$ cat config.mk
export PLATFORM = asap7
export DESIGN_NAME = div_unit
export DESIGN_NICKNAME = d
export VERILOG_FILES = /design/src/rtl/div_unit.sv
export SDC_FILE = /design/constraint.sdc
export NUM_CORES = 1
export LEC_CHECK = 0
export ABC_CLOCK_PERIOD_IN_PS = 830
export BUFFER_PORTS_ARGS = -buffer_cell BUFx2_ASAP7_75t_R
export CAP_MARGIN = 10
export CORE_ASPECT_RATIO = 1.1
export CORE_MARGIN = 3
export CORE_UTILIZATION = 35
export CORNER = TC
export CTS_CLUSTER_DIAMETER = 5
export DETAILED_ROUTE_END_ITERATION = 8
export GPL_ROUTABILITY_DRIVEN = 0
export SYNTH_ARGS = -nofsm -noshare
export SYNTH_HDL_FRONTEND = slang
export SYNTH_SLANG_ARGS = --single-unit
$ cat constraint.sdc
# times in ps, capacitances in fF
create_clock -name clk -period 830 [get_ports clk]
set_clock_uncertainty 10 [all_clocks]
set_input_delay 166 -clock clk [delete_from_list [all_inputs] [get_ports clk]]
set_output_delay 166 -clock clk [all_outputs]
set_load 1 [all_outputs]
$ cat src/rtl/div_unit.sv
// div_unit: iterative restoring shift-subtract divider, one quotient bit per clock.
// Ports:
//   clk    rising-edge clock
//   reset  asynchronous active-high reset, clears all state
//   start  pulse that latches A/B and begins a division; ignored while Busy
//   A, B   dividend and divisor, sampled only on the accepting start edge
//   Busy   high while a division is in flight (WIDTH+2 cycles)
//   HI     remainder of the last completed division
//   LO     quotient of the last completed division
module div_unit #(
    parameter int WIDTH  = 32,
    parameter bit SIGNED = 1'b1
) (
    input  logic             clk,
    input  logic             reset,
    input  logic             start,
    input  logic [WIDTH-1:0] A,
    input  logic [WIDTH-1:0] B,
    output logic             Busy,
    output logic [WIDTH-1:0] HI,
    output logic [WIDTH-1:0] LO
);
    localparam int CW = $clog2(WIDTH);

    typedef enum logic [1:0] {IDLE, PREP, ITER, FIX} state_t;

    state_t           state_q, state_d;
    logic [WIDTH-1:0] a_q, a_d, b_q, b_d, bmag_q, bmag_d, quo_q, quo_d, hi_q, hi_d, lo_q, lo_d;
    logic [WIDTH:0]   rem_q, rem_d;
    logic [CW-1:0]    cnt_q, cnt_d;
    logic             neg_quo_q, neg_quo_d, neg_rem_q, neg_rem_d;
    logic             sign_a, sign_b;
    logic [WIDTH+1:0] part;

    assign sign_a = SIGNED && a_q[WIDTH-1];
    assign sign_b = SIGNED && b_q[WIDTH-1];
    // Remainder shifted left with the next dividend bit; one spare top bit so the compare never loses a carry.
    assign part   = {rem_q, quo_q[WIDTH-1]};

    always_comb begin
        state_d   = state_q;
        a_d       = a_q;
        b_d       = b_q;
        bmag_d    = bmag_q;
        quo_d     = quo_q;
        rem_d     = rem_q;
        cnt_d     = cnt_q;
        neg_quo_d = neg_quo_q;
        neg_rem_d = neg_rem_q;
        hi_d      = hi_q;
        lo_d      = lo_q;
        case (state_q)
            IDLE: begin
                if (start) begin
                    a_d     = A;
                    b_d     = B;
                    state_d = PREP;
                end
            end
            PREP: begin
                neg_quo_d = sign_a ^ sign_b;
                neg_rem_d = sign_a;
                quo_d     = sign_a ? -a_q : a_q;
                bmag_d    = sign_b ? -b_q : b_q;
                rem_d     = '0;
                cnt_d     = '0;
                state_d   = ITER;
            end
            ITER: begin
                rem_d   = (part >= {2'b00, bmag_q}) ? (WIDTH+1)'(part - {2'b00, bmag_q}) : (WIDTH+1)'(part);
                quo_d   = {quo_q[WIDTH-2:0], part >= {2'b00, bmag_q}};
                cnt_d   = cnt_q + 1'b1;
                state_d = (cnt_q == CW'(WIDTH-1)) ? FIX : ITER;
            end
            FIX: begin
                // Divide by zero reports all-ones quotient and the dividend as remainder, regardless of sign mode.
                lo_d    = (b_q == '0) ? '1 : (neg_quo_q ? -quo_q : quo_q);
                hi_d    = (b_q == '0) ? a_q : (neg_rem_q ? -rem_q[WIDTH-1:0] : rem_q[WIDTH-1:0]);
                state_d = IDLE;
            end
            default: state_d = IDLE;
        endcase
    end

    always_ff @(posedge clk or posedge reset) begin
        if (reset) begin
            state_q   <= IDLE;
            a_q       <= '0;
            b_q       <= '0;
            bmag_q    <= '0;
            quo_q     <= '0;
            rem_q     <= '0;
            cnt_q     <= '0;
            neg_quo_q <= 1'b0;
            neg_rem_q <= 1'b0;
            hi_q      <= '0;
            lo_q      <= '0;
        end else begin
            state_q   <= state_d;
            a_q       <= a_d;
            b_q       <= b_d;
            bmag_q    <= bmag_d;
            quo_q     <= quo_d;
            rem_q     <= rem_d;
            cnt_q     <= cnt_d;
            neg_quo_q <= neg_quo_d;
            neg_rem_q <= neg_rem_d;
            hi_q      <= hi_d;
            lo_q      <= lo_d;
        end
    end

    assign Busy = (state_q != IDLE);
    assign HI   = hi_q;
    assign LO   = lo_q;
endmodule

==> qor.csv, run 1 <==
metric;value;unit
Clock Pin Slew Worst Setup and Hold Paths;11;ps
min-delay worst type;register to register;
synth warn;1;
Area Overhead vs Synth;15.8;%
nets;2062;
Setup crit start kind;register;
dpl hpwl;4220;microns
most common cell in the synthesized netlist;DFFASRHQNx1;
H-tree depth;2;
Worst Max-Slew Pin Slew;250;ps
I/O Buffers;131;
Crit. End Element;register;
Num CTS Buffers;43;
CTS resizes;0;
DRC Markers;0;
Critical path buffers and inverters;1;
Mapped Cells;1666;
clock latency on the worst-skew pair;97;ps
GRT Overall Usage;0.0651;
CTS tree;built;
final hold viol count;0;
Worst VDD drop;3140;uV
Pins Over Slew Limit;0;
drt first pass iters;4;
clk root buf;BUFx8;
Initial Util;0.356;
relative slew slack;0.219;
post-DR wirelength/cell;2.56;microns
Post-CTS Repair Setup Buffers;0;
row cnt;99;
Max FO, Critical Path;43;
final setup violation count;0;
Period minus WS final;612;ps
ys flop type;DFFASRHQNx1;
Clock Path Buffers;3;
status;finished, final reports clean;
utilization after layout;0.413;
Routed Antenna Nets;0;
routed wire length;5680;microns
Synth top cells by count;234 x DFFASRHQNx1, 214 x AO21x1, 140 x INVx1;
via count;16700;
critical path data arrival time;685;ps
CP max stage cell;AO21x2;
die width;30.7;microns
layout cell share with drive strength beyond 1;0.352;
vias in the first global route;15000;
# IOs;132;
DRT iter0 DRCs;412;
largest net degree at the start of global routing;126;
CP top delay family;compound AO/OA/AOI/OAI gates;
n_diodes;0;
setup TNS;0;ps
critical path's largest stage delay;107;ps
ys async rst share;1.00;
mapped cell area;235;sq um
height of the die;33.2;microns
top cell type's share of synthesized area;0.377;
Synth cell types;46;
part of the cycle the worst path needs;0.738;
hold buffer count at cts;0;
DIE AREA;1020;sq um
power per cell area;11600;nW/um^2
Synth area leader;DFFASRHQNx1;
Avg Cell Area, Syn;0.141;sq um
routed vias/inst;7.51;
Fmax;1630;MHz
Area contributors post-synth;DFFASRHQNx1 38%, AO21x1 8.0%, XNOR2x2 7.8%;
core area;660;sq um
Req. time, crit path;903;ps
Max Cap Violations;0;
RSZ-0062 raised after global routing;false;
#FFs+latches synth;234;
kind of critical path;register to register;
first-pass GRT wire length;8620;microns
Fill cells;3256;
sinks on the clock net;234;
WHS;46.8;ps
GRT overflow;0;
sequential area share after synthesis;0.377;
Leak Pwr;190;nW
CP Cell Sequence;FAx1, MAJx2, MAJx2, AO21x1, AO221x1, AO21x1, AO21x2, INVx2, AO32x1, OR4x1;
worst reg2reg max path: stages (launching register included):
cell	delay [ps]
DFFASRHQNx1	100
FAx1	61
MAJx2	36
MAJx2	30
AO21x1	26
AO221x1	40
AO21x1	34
AO21x2	108
INVx2	68
AO32x1	50
OR4x1	38
path summary, 6_finish.rpt:
check                      startpoint        end  slack (ps)  cells after the start
max in group asynchronous       reset     LO[28]         558                      3
max                          rem_q[0]  rem_q[27]         218                     10
max reg2reg                  rem_q[0]  rem_q[27]         218                     10
min                             LO[9]      LO[9]          47                      1
min reg2reg                     LO[9]      LO[9]          47                      1
min in group asynchronous       reset    b_q[29]          77                      2
per-layer routing:
layer / wire length (microns) / track usage
M2: 2220 / 0.152
M3: 2720 / 0.128
M4: 580 / 0.0232
M5: 158 / 0.0139
M6: 0 / 0
M7: 0 / 0
final cells by class:
cell class / instances / area, sq um / share of cell area
Clock buffer: 64 / 16.3 / 0.0600
Clock inverter: 9 / 1.09 / 0.00402
Inverter: 142 / 6.28 / 0.0231
Multi-Input combinational cell: 1193 / 133 / 0.487
Sequential cell: 234 / 88.7 / 0.326
Tap cell: 198 / 5.77 / 0.0212
Tie cell: 234 / 10.2 / 0.0376
Timing Repair Buffer: 146 / 11.1 / 0.0408
cells in the final DEF (no fill, tap or decap), drive strengths merged, types with 16 or more instances in the layout:
cell type  count
AOI21         36
OAI21         32
XOR2          46
AO22          16
AO21         216
NAND2        110
OA211         60
AND2         105
TIEHI        234
NAND3         20
INV          150
OR2           28
OR3           27
OA21         100
AND3          67
DFFASRHQN    234
BUF          210
NOR2          49
AO32          33
AOI22         34
AND4          25
XNOR2        117
sequential cells by signal, indices dropped and copies added (netlist names):
register	flops
LO	32
HI	32
neg_rem_q	1
rem_q	33
cnt_q	5
b_q	32
bmag_q	32
neg_quo_q	1
quo_q	32
state_q	2
a_q	32
cells by family (layout without fill, tap and decap cells):
family                   after synthesis  in the layout  synth area share
flip-flops                           234            234             0.377
adder cells (fa/ha/maj)               15             15           0.00869
XOR/XNOR                             163            163             0.112
other                                  1            234          0.000186
AND/OR/NAND/NOR                      446            446             0.180
AO/OA/AOI/OAI                        569            569             0.264
buffers and inverters                238            361            0.0581
where the power goes:
part | internal (mW) | total (mW) | switching, mW | leakage (nW)
clock | 0.410 | 0.590 | 0.180 | 26.3
combinational | 0.952 | 1.73 | 0.781 | 122
sequential | 0.577 | 0.822 | 0.245 | 41.9
through the flow:
| stage | cell area, sq um | cells | total power, mW | setup slack (ps) |
|---|---|---|---|---|
| finish | 272 | 2220 | 3.15 | 218 |
| CTS | 272 | 2220 | 3.15 | 223 |
| global placement | 255 | 2147 | 2.54 | 243 |
| global route | 272 | 2220 | 3.27 | 194 |
| floorplan | 245 | 1899 | 2.33 | 9.78 |
| detailed placement | 255 | 2147 | 2.56 | 234 |
Note: power is estimated with default switching activity, not from simulation.
==> inputs of run 2 (changes only) <==
- ABC_CLOCK_PERIOD_IN_PS: 830 -> 620
- clock period: 830 -> 620 ps (I/O delays scaled with it)
==> run 2 against run 1 <==
Sequential cell count did not move. Worst hold slack got worse by 14 ps. Combinational power rose by 34%. Final area rose by 0.95%. First-iteration DRC count fell by 22%. Critical endpoint unchanged. Total power rose by 36%. Worst setup slack got worse by 140 ps. Sequential power rose by 34%. Sequential share of layout area fell by 0.31 points. Register-to-register slack got worse by 140 ps.
==> qor.csv, run 2 (same netlist as run 1, synthesis figures left out) <==
metric;value;unit;change
status;finished, final reports clean;;
Leak Pwr;195;nW;+2.2%
post-DR wirelength/cell;2.53;microns;-1.0%
Routed Antenna Nets;0;;unchanged
Crit. End Element;register;;
first-pass GRT wire length;8540;microns;-0.87%
die width;30.7;microns;unchanged
M3 wire len;2710;microns;-0.37%
Clock Pin Slew Worst Setup and Hold Paths;11;ps;about the same
Seq. cell area;88.7;sq um;unchanged
n_diodes;0;;unchanged
Period minus WS final;541;ps;-71.8 ps
Setup crit start kind;register;;
Fill cells;3229;;-0.83%
WL M4;518;microns;-11%
final setup violation count;0;;unchanged
final hold viol count;0;;unchanged
DP Cell Count;2155;;+0.37%
via count;16800;;+0.94%
Flop pwr share;0.258;;-0.003
WHS;33.0;ps;-13.8 ps
# IOs;132;;unchanged
DRT iter0 DRCs;323;;-22%
switching share of power;0.382;;-0.000990
max reg flops;33;;unchanged
utilization after layout;0.416;;+0.00391
Fmax;1850;MHz;+13%
Cell Count, Final, Fillers Out;2237;;+0.77%
Num CTS Buffers;44;;+2.3%
Area Overhead vs Synth;16.9;%;
Sw Pwr;1.64;mW;+36%
Pins Over Slew Limit;0;;unchanged
Comb pwr share;0.543;;-0.008
power per cell area;15600;nW/um^2;+35%
CTS tree;built;;
critical path data arrival time;614;ps;-72 ps
clk root buf;BUFx8;;
critical path's largest stage delay;85;ps;-22 ps
height of the die;33.2;microns;unchanged
kind of critical path;register to register;;
setup TNS;0;ps;unchanged
clock share of power;0.200;;+0.012
GRT Overall Usage;0.0648;;-0.000350
DIE AREA;1020;sq um;unchanged
clock latency on the worst-skew pair;96;ps;about the same
Max Cap Violations;0;;unchanged
relative slew slack;0.00113;;-0.218
Initial Util;0.356;;unchanged
CTS resizes;0;;unchanged
vias in the first global route;15100;;+0.66%
area of the multi-input gates;133;sq um;unchanged
part of the cycle the worst path needs;0.872;;+0.134
dpl hpwl;4300;microns;+1.9%
CP max stage cell;DFFASRHQNx1;;
min-delay worst type;input port to async pin;;
final worst slack;79.3;ps;-138 ps
GRT overflow;0;;unchanged
largest net degree at the start of global routing;101;;-20%
routed vias/inst;7.52;;+0.18%
Post-CTS Repair Setup Buffers;0;;unchanged
M2 WL;2260;microns;+1.5%
Worst Max-Slew Pin Slew;320;ps;+69.6 ps
layout cell share with drive strength beyond 1;0.358;;+0.00540
Cell Int Power;2.64;mW;+36%
DRC Markers;0;;unchanged
most frequent cells in the layout;234 x DFFASRHQNx1, 234 x TIEHIx1, 213 x AO21x1;;
pre-CTS setup slack;91.5;ps;-143 ps
core area;660;sq um;unchanged
CP Cell Sequence;AND2x2, FAx1, MAJx2, MAJx2, AO21x1, AO221x1, AO21x1, AO21x2, INVx2, AO32x1, OR4x1;;
RSZ-0062 raised after global routing;false;;
Clock Path Buffers;3;;unchanged
hold buffer count at cts;0;;unchanged
I/O Buffers;131;;unchanged
Worst VDD drop;4170;uV;+33%
row cnt;99;;unchanged
sinks on the clock net;234;;unchanged
Req. time, crit path;693;ps;-210 ps
Max FO, Critical Path;25;;-42%
drt first pass iters;4;;unchanged
total power;4.28;mW;+36%
H-tree depth;2;;unchanged
routed wire length;5670;microns;-0.28%
Top reg by flops;rem_q;;
Placement Cell Area;256;sq um;+0.35%
fin area;275;sq um;+0.95%
nets;2071;;+0.44%
run 2: cell count changes in the layout (fill, tap and decap cells not counted):
cell        change
BUFx8           -3
BUFx16f         +1
BUFx10          +7
INVx4           +2
CKINVDCx16      -1
BUFx3           +5
INVx6           +3
INVx5           +3
BUFx6f          +3
INVx3           +3
CKINVDCx11      +1
BUFx2           -7
run 2: critical path: cells and delay by family (launching register included):
kind / cells / cell delay, ps
buffers and inverters: 1 / 44
AO/OA/AOI/OAI: 5 / 205
flip-flops: 1 / 85
adder cells (fa/ha/maj): 3 / 96
AND/OR/NAND/NOR: 2 / 76
run 2: layer usage:
layer	up-vias	global-route usage	share of wire
M1	6244	-	-
M2	9600	0.153	0.40
M3	832	0.127	0.48
M4	143	0.0201	0.091
M5	0	0.0154	0.032
M6	0	0	0
M7	-	0	0
run 2: cell type report:
cell class	count	area share
Clock buffer	62	0.0620
Tap cell	198	0.0210
Inverter	142	0.0230
Clock inverter	20	0.00748
Tie cell	234	0.0373
Timing Repair Buffer	154	0.0436
Multi-Input combinational cell	1193	0.483
Sequential cell	234	0.323
run 2: power groups by stage:
stage	clock, mW	sequential (mW)	combinational (mW)
6_report	0.855	1.10	2.32
5_1_grt	0.881	1.12	2.43
4_1_cts	0.862	1.10	2.33
3_5_place_dp	0	1.11	2.32
3_3_place_gp	0	1.10	2.30
2_1_floorplan	0	1.01	2.11
run 2: worst paths after layout:
path / start / to / slack [ps] / cells after the start
min in group clk: A[1] / a_q[1] / 42 / 2
max in group asynchronous: reset / LO[22] / 402 / 3
worst min register to register: LO[27] / LO[27] / 47 / 1
worst min-delay path: reset / b_q[3] / 33 / 2
worst max-delay path: quo_q[31] / rem_q[27] / 79 / 11
worst max register to register: quo_q[31] / rem_q[27] / 79 / 11
==> inputs of run 3 (changes only) <==
- CORE_MARGIN: 3 -> default
==> run 3 against run 2 <==
First-iteration DRC count fell by 2.5%. Sequential cell count did not move. Core utilization fell by 0.46 points. Critical path type unchanged. Critical endpoint is now rem_q[31].
==> qor.csv, run 3 (same netlist as run 1, synthesis figures left out) <==
metric;value;unit;change
RSZ-0062 raised after global routing;false;;
Max Cap Violations;0;;unchanged
DIE AREA;779;sq um;-24%
sinks on the clock net;234;;unchanged
die width;26.7;microns;-13%
kind of critical path;register to register;;
Req. time, crit path;673;ps;-20 ps
clk root buf;BUFx8;;
n_diodes;0;;unchanged
# IOs;132;;unchanged
nets;2072;;+0.048%
Max FO, Critical Path;14;;-44%
Period minus WS final;542;ps;+1.45 ps
clock latency on the worst-skew pair;99;ps;+3 ps
total power;4.24;mW;-0.94%
Top reg by flops;rem_q;;
GRT Overall Usage;0.0820;;+0.0172
Leak Pwr;193;nW;-0.67%
first-pass GRT wire length;8280;microns;-3.1%
CTS resizes;0;;unchanged
core area;666;sq um;+1.0%
Clock Pin Slew Worst Setup and Hold Paths;11;ps;about the same
hold buffer count at cts;0;;unchanged
Num CTS Buffers;44;;unchanged
power per cell area;15400;nW/um^2;-0.83%
reg-to-reg startpoint;quo_q[31];;
max reg flops;33;;unchanged
Clock Path Buffers;3;;unchanged
Post-CTS Repair Setup Buffers;0;;unchanged
DRC Markers;0;;unchanged
part of the cycle the worst path needs;0.874;;+0.00234
Area Overhead vs Synth;16.8;%;
row cnt;100;;+1.0%
worst setup path startpoint;quo_q[31];;
most frequent cells in the layout;234 x DFFASRHQNx1, 234 x TIEHIx1, 213 x AO21x1;;
critical path data arrival time;595;ps;-18 ps
WHS;28.8;ps;-4.17 ps
I/O Buffers;131;;unchanged
Crit. End Element;register;;
Initial Util;0.353;;-0.00356
r2r setup slk;78;ps;about the same
Fmax;1840;MHz;-0.27%
Routed Antenna Nets;0;;unchanged
Setup crit start kind;register;;
utilization after layout;0.412;;-0.00462
post-DR wirelength/cell;2.39;microns;-5.8%
dpl hpwl;3960;microns;-8.0%
H-tree depth;2;;unchanged
drt first pass iters;4;;unchanged
vias in the first global route;15300;;+1.3%
final hold viol count;0;;unchanged
CTS tree;built;;
relative slew slack;0.113;;+0.112
Worst VDD drop;4560;uV;+9.5%
final setup violation count;0;;unchanged
Worst Max-Slew Pin Slew;284;ps;-35.9 ps
routed vias/inst;7.45;;-0.90%
DRT iter0 DRCs;315;;-2.5%
routed wire length;5340;microns;-5.7%
via count;16700;;-0.81%
fin area;274;sq um;-0.11%
setup TNS;0;ps;unchanged
largest net degree at the start of global routing;98;;-3.0%
Placement Cell Area;256;sq um;about the same
height of the die;29.2;microns;-12%
Worst R2R End;rem_q[31];;
status;finished, final reports clean;;
worst r2r path cells;12;;+1
layout cell share with drive strength beyond 1;0.358;;unchanged
GRT overflow;0;;unchanged
Pins Over Slew Limit;0;;unchanged
min-delay worst type;input port to async pin;;
-- run 3: cell types whose count changed in the layout (fill, tap and decap cells not counted), sizes merged --
cell	before	now
CKINVDC	1	3
BUF	216	215
INV	161	160
-- run 3: layout make-up --
class / count / area (sq um)
Fill cell: 3289 / 392
Multi-Input combinational cell: 1193 / 133
Sequential cell: 234 / 88.7
Clock buffer: 60 / 16.0
Timing Repair Buffer: 155 / 11.9
Tie cell: 234 / 10.2
Inverter: 142 / 6.31
Tap cell: 200 / 5.83
Clock inverter: 21 / 2.76
-- run 3: per-stage QoR --
| stage | cells | worst slack (ps) |
|---|---|---|
| floorplan | 1899 | 158 |
| global placement | 2158 | 102 |
| detailed placement | 2158 | 95.4 |
| CTS | 2239 | 79.4 |
| global route | 2239 | 61.7 |
| finish | 2239 | 77.8 |
-- run 3: report_power, final --
| group | switching [mW] | internal [mW] | total (mW) | leakage [nW] |
|---|---|---|---|---|
| logic | 1.02 | 1.28 | 2.30 | 124 |
| clock network | 0.271 | 0.557 | 0.828 | 27.6 |
| registers | 0.335 | 0.773 | 1.11 | 41.9 |
| total | 1.63 | 2.61 | 4.24 | 193 |
-- run 3: critical path: stages (launching register included) --
cell and delay [ps]:
DFFASRHQNx1 86, AND2x2 38, FAx1 32, MAJx2 34, MAJx2 30, AO21x1 27, AO221x1 37, AO21x1 31
AO21x2 50, BUFx3 44, AND3x1 33, XNOR2x2 36, OAI22x1 13
-- run 3: metal layers --
metal,wire length (microns),up-vias,GRT usage
M1,-,6246,-
M2,2080,9496,0.194
M3,2670,804,0.168
M4,438,137,0.0200
M5,158,0,0.0180
M6,0,0,0
M7,0,-,0
-- run 3: worst max-delay path by stage --
stage	end	cells past startpoint	slack [ps]
floorplan	HI[31]	11	158
global placement	rem_q[31]	12	102
detailed placement	rem_q[31]	12	95
CTS	rem_q[31]	12	79
global route	rem_q[31]	12	62
finish	rem_q[31]	12	78
